==> src/rtl/otter_io_pkg.sv <==
// Shared register offsets and reset constants for the OTTER I/O hub.
package otter_io_pkg;

    localparam logic [31:0] OFF_SW   = 32'h0;
    localparam logic [31:0] OFF_BTN  = 32'h4;
    localparam logic [31:0] OFF_PEND = 32'h8;

    localparam logic [31:0] OFF_LEDS = 32'h0;
    localparam logic [31:0] OFF_SEGS = 32'h4;
    localparam logic [31:0] OFF_AN   = 32'h8;
    localparam logic [31:0] OFF_MASK = 32'hC;
    localparam logic [31:0] OFF_CLR  = 32'h10;

    localparam logic [7:0] SEGS_RST = 8'hFF;
    localparam logic [3:0] AN_RST   = 4'hF;

endpackage

==> src/rtl/io_debounce.sv <==
// One button: 2-flop synchroniser, stability counter and debounced level.
// rise is combinational and is high during the cycle before the edge on which level goes 0->1.
module io_debounce #(
    parameter int DB_CYCLES = 8
) (
    input  logic clk,
    input  logic RESET_N,
    input  logic pin,
    output logic level,
    output logic rise
);

    localparam int CW = $clog2(DB_CYCLES + 1);
    localparam logic [CW-1:0] CNT_LAST = CW'(DB_CYCLES - 1);

    logic          sync_1;
    logic          sync_2;
    logic [CW-1:0] cnt;
    logic          flip;

    // The counter would reach DB_CYCLES on this edge: toggle instead of counting.
    assign flip = (sync_2 != level) && (cnt == CNT_LAST);
    assign rise = flip && !level;

    always_ff @(posedge clk or negedge RESET_N) begin
        if (!RESET_N) begin
            sync_1 <= 1'b0;
            sync_2 <= 1'b0;
            cnt    <= '0;
            level  <= 1'b0;
        end else begin
            sync_1 <= pin;
            sync_2 <= sync_1;
            if (sync_2 == level) begin
                cnt <= '0;
            end else if (flip) begin
                cnt   <= '0;
                level <= ~level;
            end else begin
                cnt <= cnt + CW'(1);
            end
        end
    end

endmodule

==> src/rtl/otter_io_hub.sv <==
// Memory-mapped I/O hub: switch/button inputs, LED/7-seg outputs and a
// maskable edge-captured button interrupt for the OTTER MCU.
module otter_io_hub
    import otter_io_pkg::*;
#(
    parameter int          N_BTN      = 5,
    parameter int          N_SW       = 16,
    parameter int          N_LED      = 16,
    parameter int          DB_CYCLES  = 8,
    parameter int          INTR_PULSE = 0,
    parameter logic [31:0] BASE_IN    = 32'h11008000,
    parameter logic [31:0] BASE_OUT   = 32'h1100C000
) (
    input  logic             clk,
    input  logic             RESET_N,
    input  logic [N_BTN-1:0] buttons,
    input  logic [N_SW-1:0]  switches,
    input  logic [31:0]      IOBUS_ADDR,
    input  logic [31:0]      IOBUS_OUT,
    input  logic             IOBUS_WR,
    output logic [31:0]      IOBUS_IN,
    output logic [N_LED-1:0] leds,
    output logic [7:0]       segs,
    output logic [3:0]       an,
    output logic             INTR
);

    logic [N_SW-1:0]  sw_s1;
    logic [N_SW-1:0]  sw_s2;
    logic [N_BTN-1:0] btn_lvl;
    logic [N_BTN-1:0] btn_rise;
    logic [N_BTN-1:0] mask;
    logic [N_BTN-1:0] pend;
    logic [N_BTN-1:0] clr_bits;
    logic             irq_any;
    logic             wr_leds, wr_segs, wr_an, wr_mask, wr_clr;
    logic             unused_wdata;

    for (genvar i = 0; i < N_BTN; i++) begin : g_db
        io_debounce #(.DB_CYCLES(DB_CYCLES)) u_db (
            .clk    (clk),
            .RESET_N(RESET_N),
            .pin    (buttons[i]),
            .level  (btn_lvl[i]),
            .rise   (btn_rise[i])
        );
    end

    assign wr_leds  = IOBUS_WR && (IOBUS_ADDR == BASE_OUT + OFF_LEDS);
    assign wr_segs  = IOBUS_WR && (IOBUS_ADDR == BASE_OUT + OFF_SEGS);
    assign wr_an    = IOBUS_WR && (IOBUS_ADDR == BASE_OUT + OFF_AN);
    assign wr_mask  = IOBUS_WR && (IOBUS_ADDR == BASE_OUT + OFF_MASK);
    assign wr_clr   = IOBUS_WR && (IOBUS_ADDR == BASE_OUT + OFF_CLR);
    assign clr_bits = wr_clr ? IOBUS_OUT[N_BTN-1:0] : '0;
    assign unused_wdata = &{1'b0, IOBUS_OUT};

    always_ff @(posedge clk or negedge RESET_N) begin
        if (!RESET_N) begin
            sw_s1 <= '0;
            sw_s2 <= '0;
            leds  <= '0;
            segs  <= SEGS_RST;
            an    <= AN_RST;
            mask  <= '0;
            pend  <= '0;
        end else begin
            sw_s1 <= switches;
            sw_s2 <= sw_s1;
            if (wr_leds) leds <= IOBUS_OUT[N_LED-1:0];
            if (wr_segs) segs <= IOBUS_OUT[7:0];
            if (wr_an)   an   <= IOBUS_OUT[3:0];
            if (wr_mask) mask <= IOBUS_OUT[N_BTN-1:0];
            // A new rising edge beats a simultaneous clear of the same bit.
            pend <= (pend & ~clr_bits) | btn_rise;
        end
    end

    assign irq_any = |(pend & mask);

    if (INTR_PULSE != 0) begin : g_pulse
        logic irq_d;
        always_ff @(posedge clk or negedge RESET_N) begin
            if (!RESET_N) begin
                irq_d <= 1'b0;
                INTR  <= 1'b0;
            end else begin
                irq_d <= irq_any;
                INTR  <= irq_any & ~irq_d;
            end
        end
    end else begin : g_level
        always_ff @(posedge clk or negedge RESET_N) begin
            if (!RESET_N) INTR <= 1'b0;
            else          INTR <= irq_any;
        end
    end

    always_comb begin
        IOBUS_IN = '0;
        case (IOBUS_ADDR)
            BASE_IN + OFF_SW:    IOBUS_IN[N_SW-1:0]  = sw_s2;
            BASE_IN + OFF_BTN:   IOBUS_IN[N_BTN-1:0] = btn_lvl;
            BASE_IN + OFF_PEND:  IOBUS_IN[N_BTN-1:0] = pend;
            BASE_OUT + OFF_LEDS: IOBUS_IN[N_LED-1:0] = leds;
            BASE_OUT + OFF_SEGS: IOBUS_IN[7:0]       = segs;
            BASE_OUT + OFF_AN:   IOBUS_IN[3:0]       = an;
            BASE_OUT + OFF_MASK: IOBUS_IN[N_BTN-1:0] = mask;
            default:             IOBUS_IN            = '0;
        endcase
    end

endmodule

==> config.mk <==
export PLATFORM = ihp-sg13g2
export DESIGN_NAME = otter_io_hub
export DESIGN_NICKNAME = d
export VERILOG_FILES = /design/src/rtl/otter_io_pkg.sv /design/src/rtl/io_debounce.sv /design/src/rtl/otter_io_hub.sv
export SDC_FILE = /design/constraint.sdc
export NUM_CORES = 1
export LEC_CHECK = 0
export BUFFER_PORTS_ARGS = -buffer_cell sg13g2_buf_2
export CAP_MARGIN = 30
export CORE_UTILIZATION = 47
export CTS_CLUSTER_SIZE = 4
export DETAILED_ROUTE_END_ITERATION = 10
export HOLD_SLACK_MARGIN = 0.12
export PLACE_DENSITY_LB_ADDON = 0.3
export SLEW_MARGIN = 0
export SYNTH_ARGS = -nofsm -noshare
export SYNTH_HDL_FRONTEND = slang
export SYNTH_SLANG_ARGS = --single-unit
==> constraint.sdc <==
create_clock -name clk -period 1.2 [get_ports clk]
set_input_delay 0.06 -clock clk [delete_from_list [all_inputs] [get_ports clk]]
set_output_delay 0.06 -clock clk [all_outputs]
set_load 0.05 [all_outputs]
==> results.ini <==
[layout]
fill_cells = 798
layout-drive-gt1-share_pct = 27.7
nets = 675
n_antenna_cell = 0
stdcell_area_um2 = 10900
final_core_util_pct = 64.3
area.growth.synth_to_final_pct = 32.0
layoutNonFillerInstCount = 591

[yosys]
synth_area_leaders = sg13g2_dfrbpq_1 (63%), sg13g2_mux2_1 (11%), sg13g2_nor2_1 (3.1%), sg13g2_mux4_1 (2.3%), sg13g2_nand2_1 (2.3%)
post_synthesis_cell_type_with_the_largest_combined_area = sg13g2_dfrbpq_1
synthesis.yosys.warnings = 1
synth_cell_type_count = 26
synth_area_um2 = 8260
synth.ff_latch_count = 106
postSynth.topFlopCell = sg13g2_dfrbpq_1
synth_seq_area_share_pct = 62.8
syn_inst = 375
netlist.area_leader.share_pct = 62.8
synthesis.area_per_instance_um2 = 22.0

[grt]
pin_count_of_the_biggest_net_entering_global_routing = 17
grt-ovfl-total = 0
initial_antenna_violation_count = 0
globalRouteTotalUtil_pct = 8.18
grt_first_pass_wirelength_um = 25600
grt_pass1_vias = 3702

[routing]
drt-wirelength-per-cell_um = 28.1
drc_errors = 0
number_of_detailed_routing_iterations_run_before_antenna_repair = 4
wl_metal4_um = 305
drt-initial-drc-count = 184
metal3WireLength_um = 7220
drt_wl_total_um = 16600
wl_metal2_um = 9060
num_vias = 3367
antenna_violating_nets_post_route = 0
vias_per_cell = 5.70

[outcome]
violations = max-fanout violations
outcome = finished with violations

[clock_network]
tritoncts.num_buffers = 17
cts_buffer_depth = 2
cts_root_cell = sg13g2_buf_4
register_clock_pin_slew_on_the_reported_worst_setup_and_hold_paths_ns = 0.04
cts_tree = built
clock-sinks = 106
clock_latency_on_the_worst_skew_pair_ns = 0.34
h-tree-depth = 4
cts_setup_buffers = 0

[floorplanning]
die_h_um = 168
tap-cell-count = 0
die_area_um2 = 28100
die_outline_width_um = 168
row_count = 34
placeableCoreArea_um2 = 17000
io_pins = 149
initial_utilization_pct = 48.7

[critical_path]
critical-path-top-delay-family = simple AND/OR/NAND/NOR gates
type_of_element_capturing_the_critical_path = output port
cp.buffers_inverters = 4
worst_path_max_stage_delay_ns = 0.23
crit_path_max_fanout = 6
worstPathCellList = buf_2, nor4_2, nand4_1, buf_4, buf_2, or3_2, nor2_1, buf_4
ff2ff_setup_slack_ns = 0.42
reg2reg_depth = 3
critPathSlowestCell = sg13g2_or3_2
critPathRequiredTime_ns = 1.14
worst_ep_arrival_time_ns = 1.08
crit-reg2reg-launch = g_db[4].u_db.cnt[0]
setup.worst_path.class = in2out
regToRegEndpoint = g_db[4].u_db.level
start_kind = input port

[sta]
worst_pin_slew_ns = 0.278
worst_slew_margin_rel_pct = 88.9
finalClockSkew_ns = 0.00232
final_setup_violation_count = 0
finalWorstPathRequiredPeriod_ns = 1.14
layout_worst_path_cycle_share_pct = 94.7
achievable_frequency_mhz = 880
rsz0062_at_grt = true
slew_viol_final = 0
finalHoldViolCount = 0
pins_over_their_fanout_limit = 1

[worst_hold_path]
hold_start = IOBUS_ADDR[4]
min_delay_worst_endpoint = pend[1]
hp-class = in2reg
worstHoldPathCells = 5

[job]
max_cap_violations = 0

[power_and_ir_drop]
power.switching_fraction_pct = 16.4
sequentialPowerShare_pct = 67.8
ir_worst_vdd_v = 0.00669
power_frac_clock_pct = 23.4
post-layout-total-power_w = 0.00780
powerDensity_nw_per_um2 = 715
pwr-share-comb_pct = 8.8
p_switching_w = 0.00128
lkg_pwr_nw = 462
p_int_w = 0.00652

[place]
dp_hpwl_um = 12700
place.gp.congestion = 0.579
place_area_um2 = 9770
port_buffers = 116
placed_cells = 529

==> flip-flops by register name (all words and copies together), names as in the netlist <==
| name | cells |
|---|---|
| g_db.u_db.cnt | 20 |
| leds | 16 |
| an | 4 |
| mask | 5 |
| sw_s2 | 16 |
| g_db.u_db.sync_1 | 5 |
| INTR | 1 |
| sw_s1 | 16 |
| g_db.u_db.level | 5 |
| g_db.u_db.sync_2 | 5 |
| segs | 8 |
| pend | 5 |
==> area by class of cell <==
cell class | count | area (um^2) | area share, %
clock buffer | 17 | 392 | 3.59
clock inverter | 6 | 32.7 | 0.299
sequential | 106 | 5190 | 47.6
timing repair buffer | 204 | 2270 | 20.8
inverter | 28 | 152 | 1.40
tie | 16 | 116 | 1.06
multi-input combinational | 214 | 2750 | 25.2
==> synthesized netlist by cell type (3+ instances only) <==
library cell and count:
sg13g2_inv_1 28, sg13g2_nor4_1 9, sg13g2_a22oi_1 6, sg13g2_dfrbpq_1 106
sg13g2_a21o_1 4, sg13g2_buf_1 23, sg13g2_nand4_1 3, sg13g2_nand3b_1 6
sg13g2_o21ai_1 9, sg13g2_or3_1 5, sg13g2_nand2_1 26, sg13g2_nand3_1 7
sg13g2_mux2_1 49, sg13g2_nor4_2 5, sg13g2_xnor2_1 10, sg13g2_a21oi_1 5
sg13g2_or4_1 9, sg13g2_xor2_1 5, sg13g2_and2_1 13, sg13g2_nor2_1 35
sg13g2_mux4_1 5
==> metal layers <==
metal,vias up,GRT usage [%],share of wire (%)
Metal2,1528,20.8,55
Metal1,1773,-,-
Metal3,64,12.8,44
Metal4,2,0.0813,1.8
Metal5,-,0,0.024
==> worst register-to-register path, stage by stage (launching register included) <==
cell	delay (ns)
sg13g2_dfrbpq_1	0.22
sg13g2_nand3_1	0.13
sg13g2_nor2_1	0.13
sg13g2_mux2_1	0.18
==> worst max path at each step <==
stage                   start          end  slack, ns  cells after the start
3_5_place_dp   IOBUS_ADDR[22]     leds[10]      -0.04                      8
6_report       IOBUS_ADDR[22]  IOBUS_IN[5]       0.06                      8
3_3_place_gp   IOBUS_ADDR[22]     leds[15]      0.002                      8
2_1_floorplan  IOBUS_ADDR[21]     leds[10]      -0.08                      5
4_1_cts        IOBUS_ADDR[22]  IOBUS_IN[5]      0.008                      8
5_1_grt               mask[4]  IOBUS_IN[4]      -0.01                      5
==> stage by stage <==
step	setup TNS [ns]	hold slack, ns	setup slack (ns)
after floorplan	-0.956	0.0922	-0.0767
after global placement	0	0.151	0.00206
after detailed placement	-0.289	0.151	-0.0445
after CTS	0	0.128	0.00808
after global routing	-0.0617	0.143	-0.0136
final	0	0.131	0.0632
==> what timing repair did <==
| item | CTS | global route |
|---|---|---|
| resized for setup | 0 | 12 |
| setup endpoints to repair | 0 | 15 |
| hold buffers | 39 | 0 |
| hold endpoints to repair | 66 | 0 |
==> cells in the final DEF, fill, tap and decap left out, drive strengths merged, types with 5 or more instances in the layout <==
master and instances:
a21oi 5, a22oi 6, and2 13, buf 182, dfrbpq 106, dlygate4sd3 39
inv 34, mux2 49, mux4 5, nand2 26, nand3 7, nand3b 6
nor2 35, nor4 14, o21ai 9, or3 5, or4 9, tielo 16
xnor2 10, xor2 5
==> power groups by stage <==
stage | sequential (W) | clock (W) | combinational (W)
after floorplan | 0.00530 | 0 | 0.000402
after global placement | 0.00532 | 0 | 0.000583
after detailed placement | 0.00534 | 0 | 0.000606
after CTS | 0.00529 | 0.00186 | 0.000690
after global routing | 0.00532 | 0.00198 | 0.000755
final | 0.00529 | 0.00182 | 0.000687
==> kinds of logic (layout without fill, tap and decap cells) <==
kind of cell,count (synthesis),in the layout,synth area share (%)
and+or+nand+nor,121,121,14.1
AOI/OAI and AO/OA,24,24,2.94
other,1,16,0.0878
xor gates and xnor gates,15,15,2.64
muxes,54,54,13.1
buffers and inverters,54,255,4.37
DFF,106,106,62.8
Power figures use the tool's default switching activity.
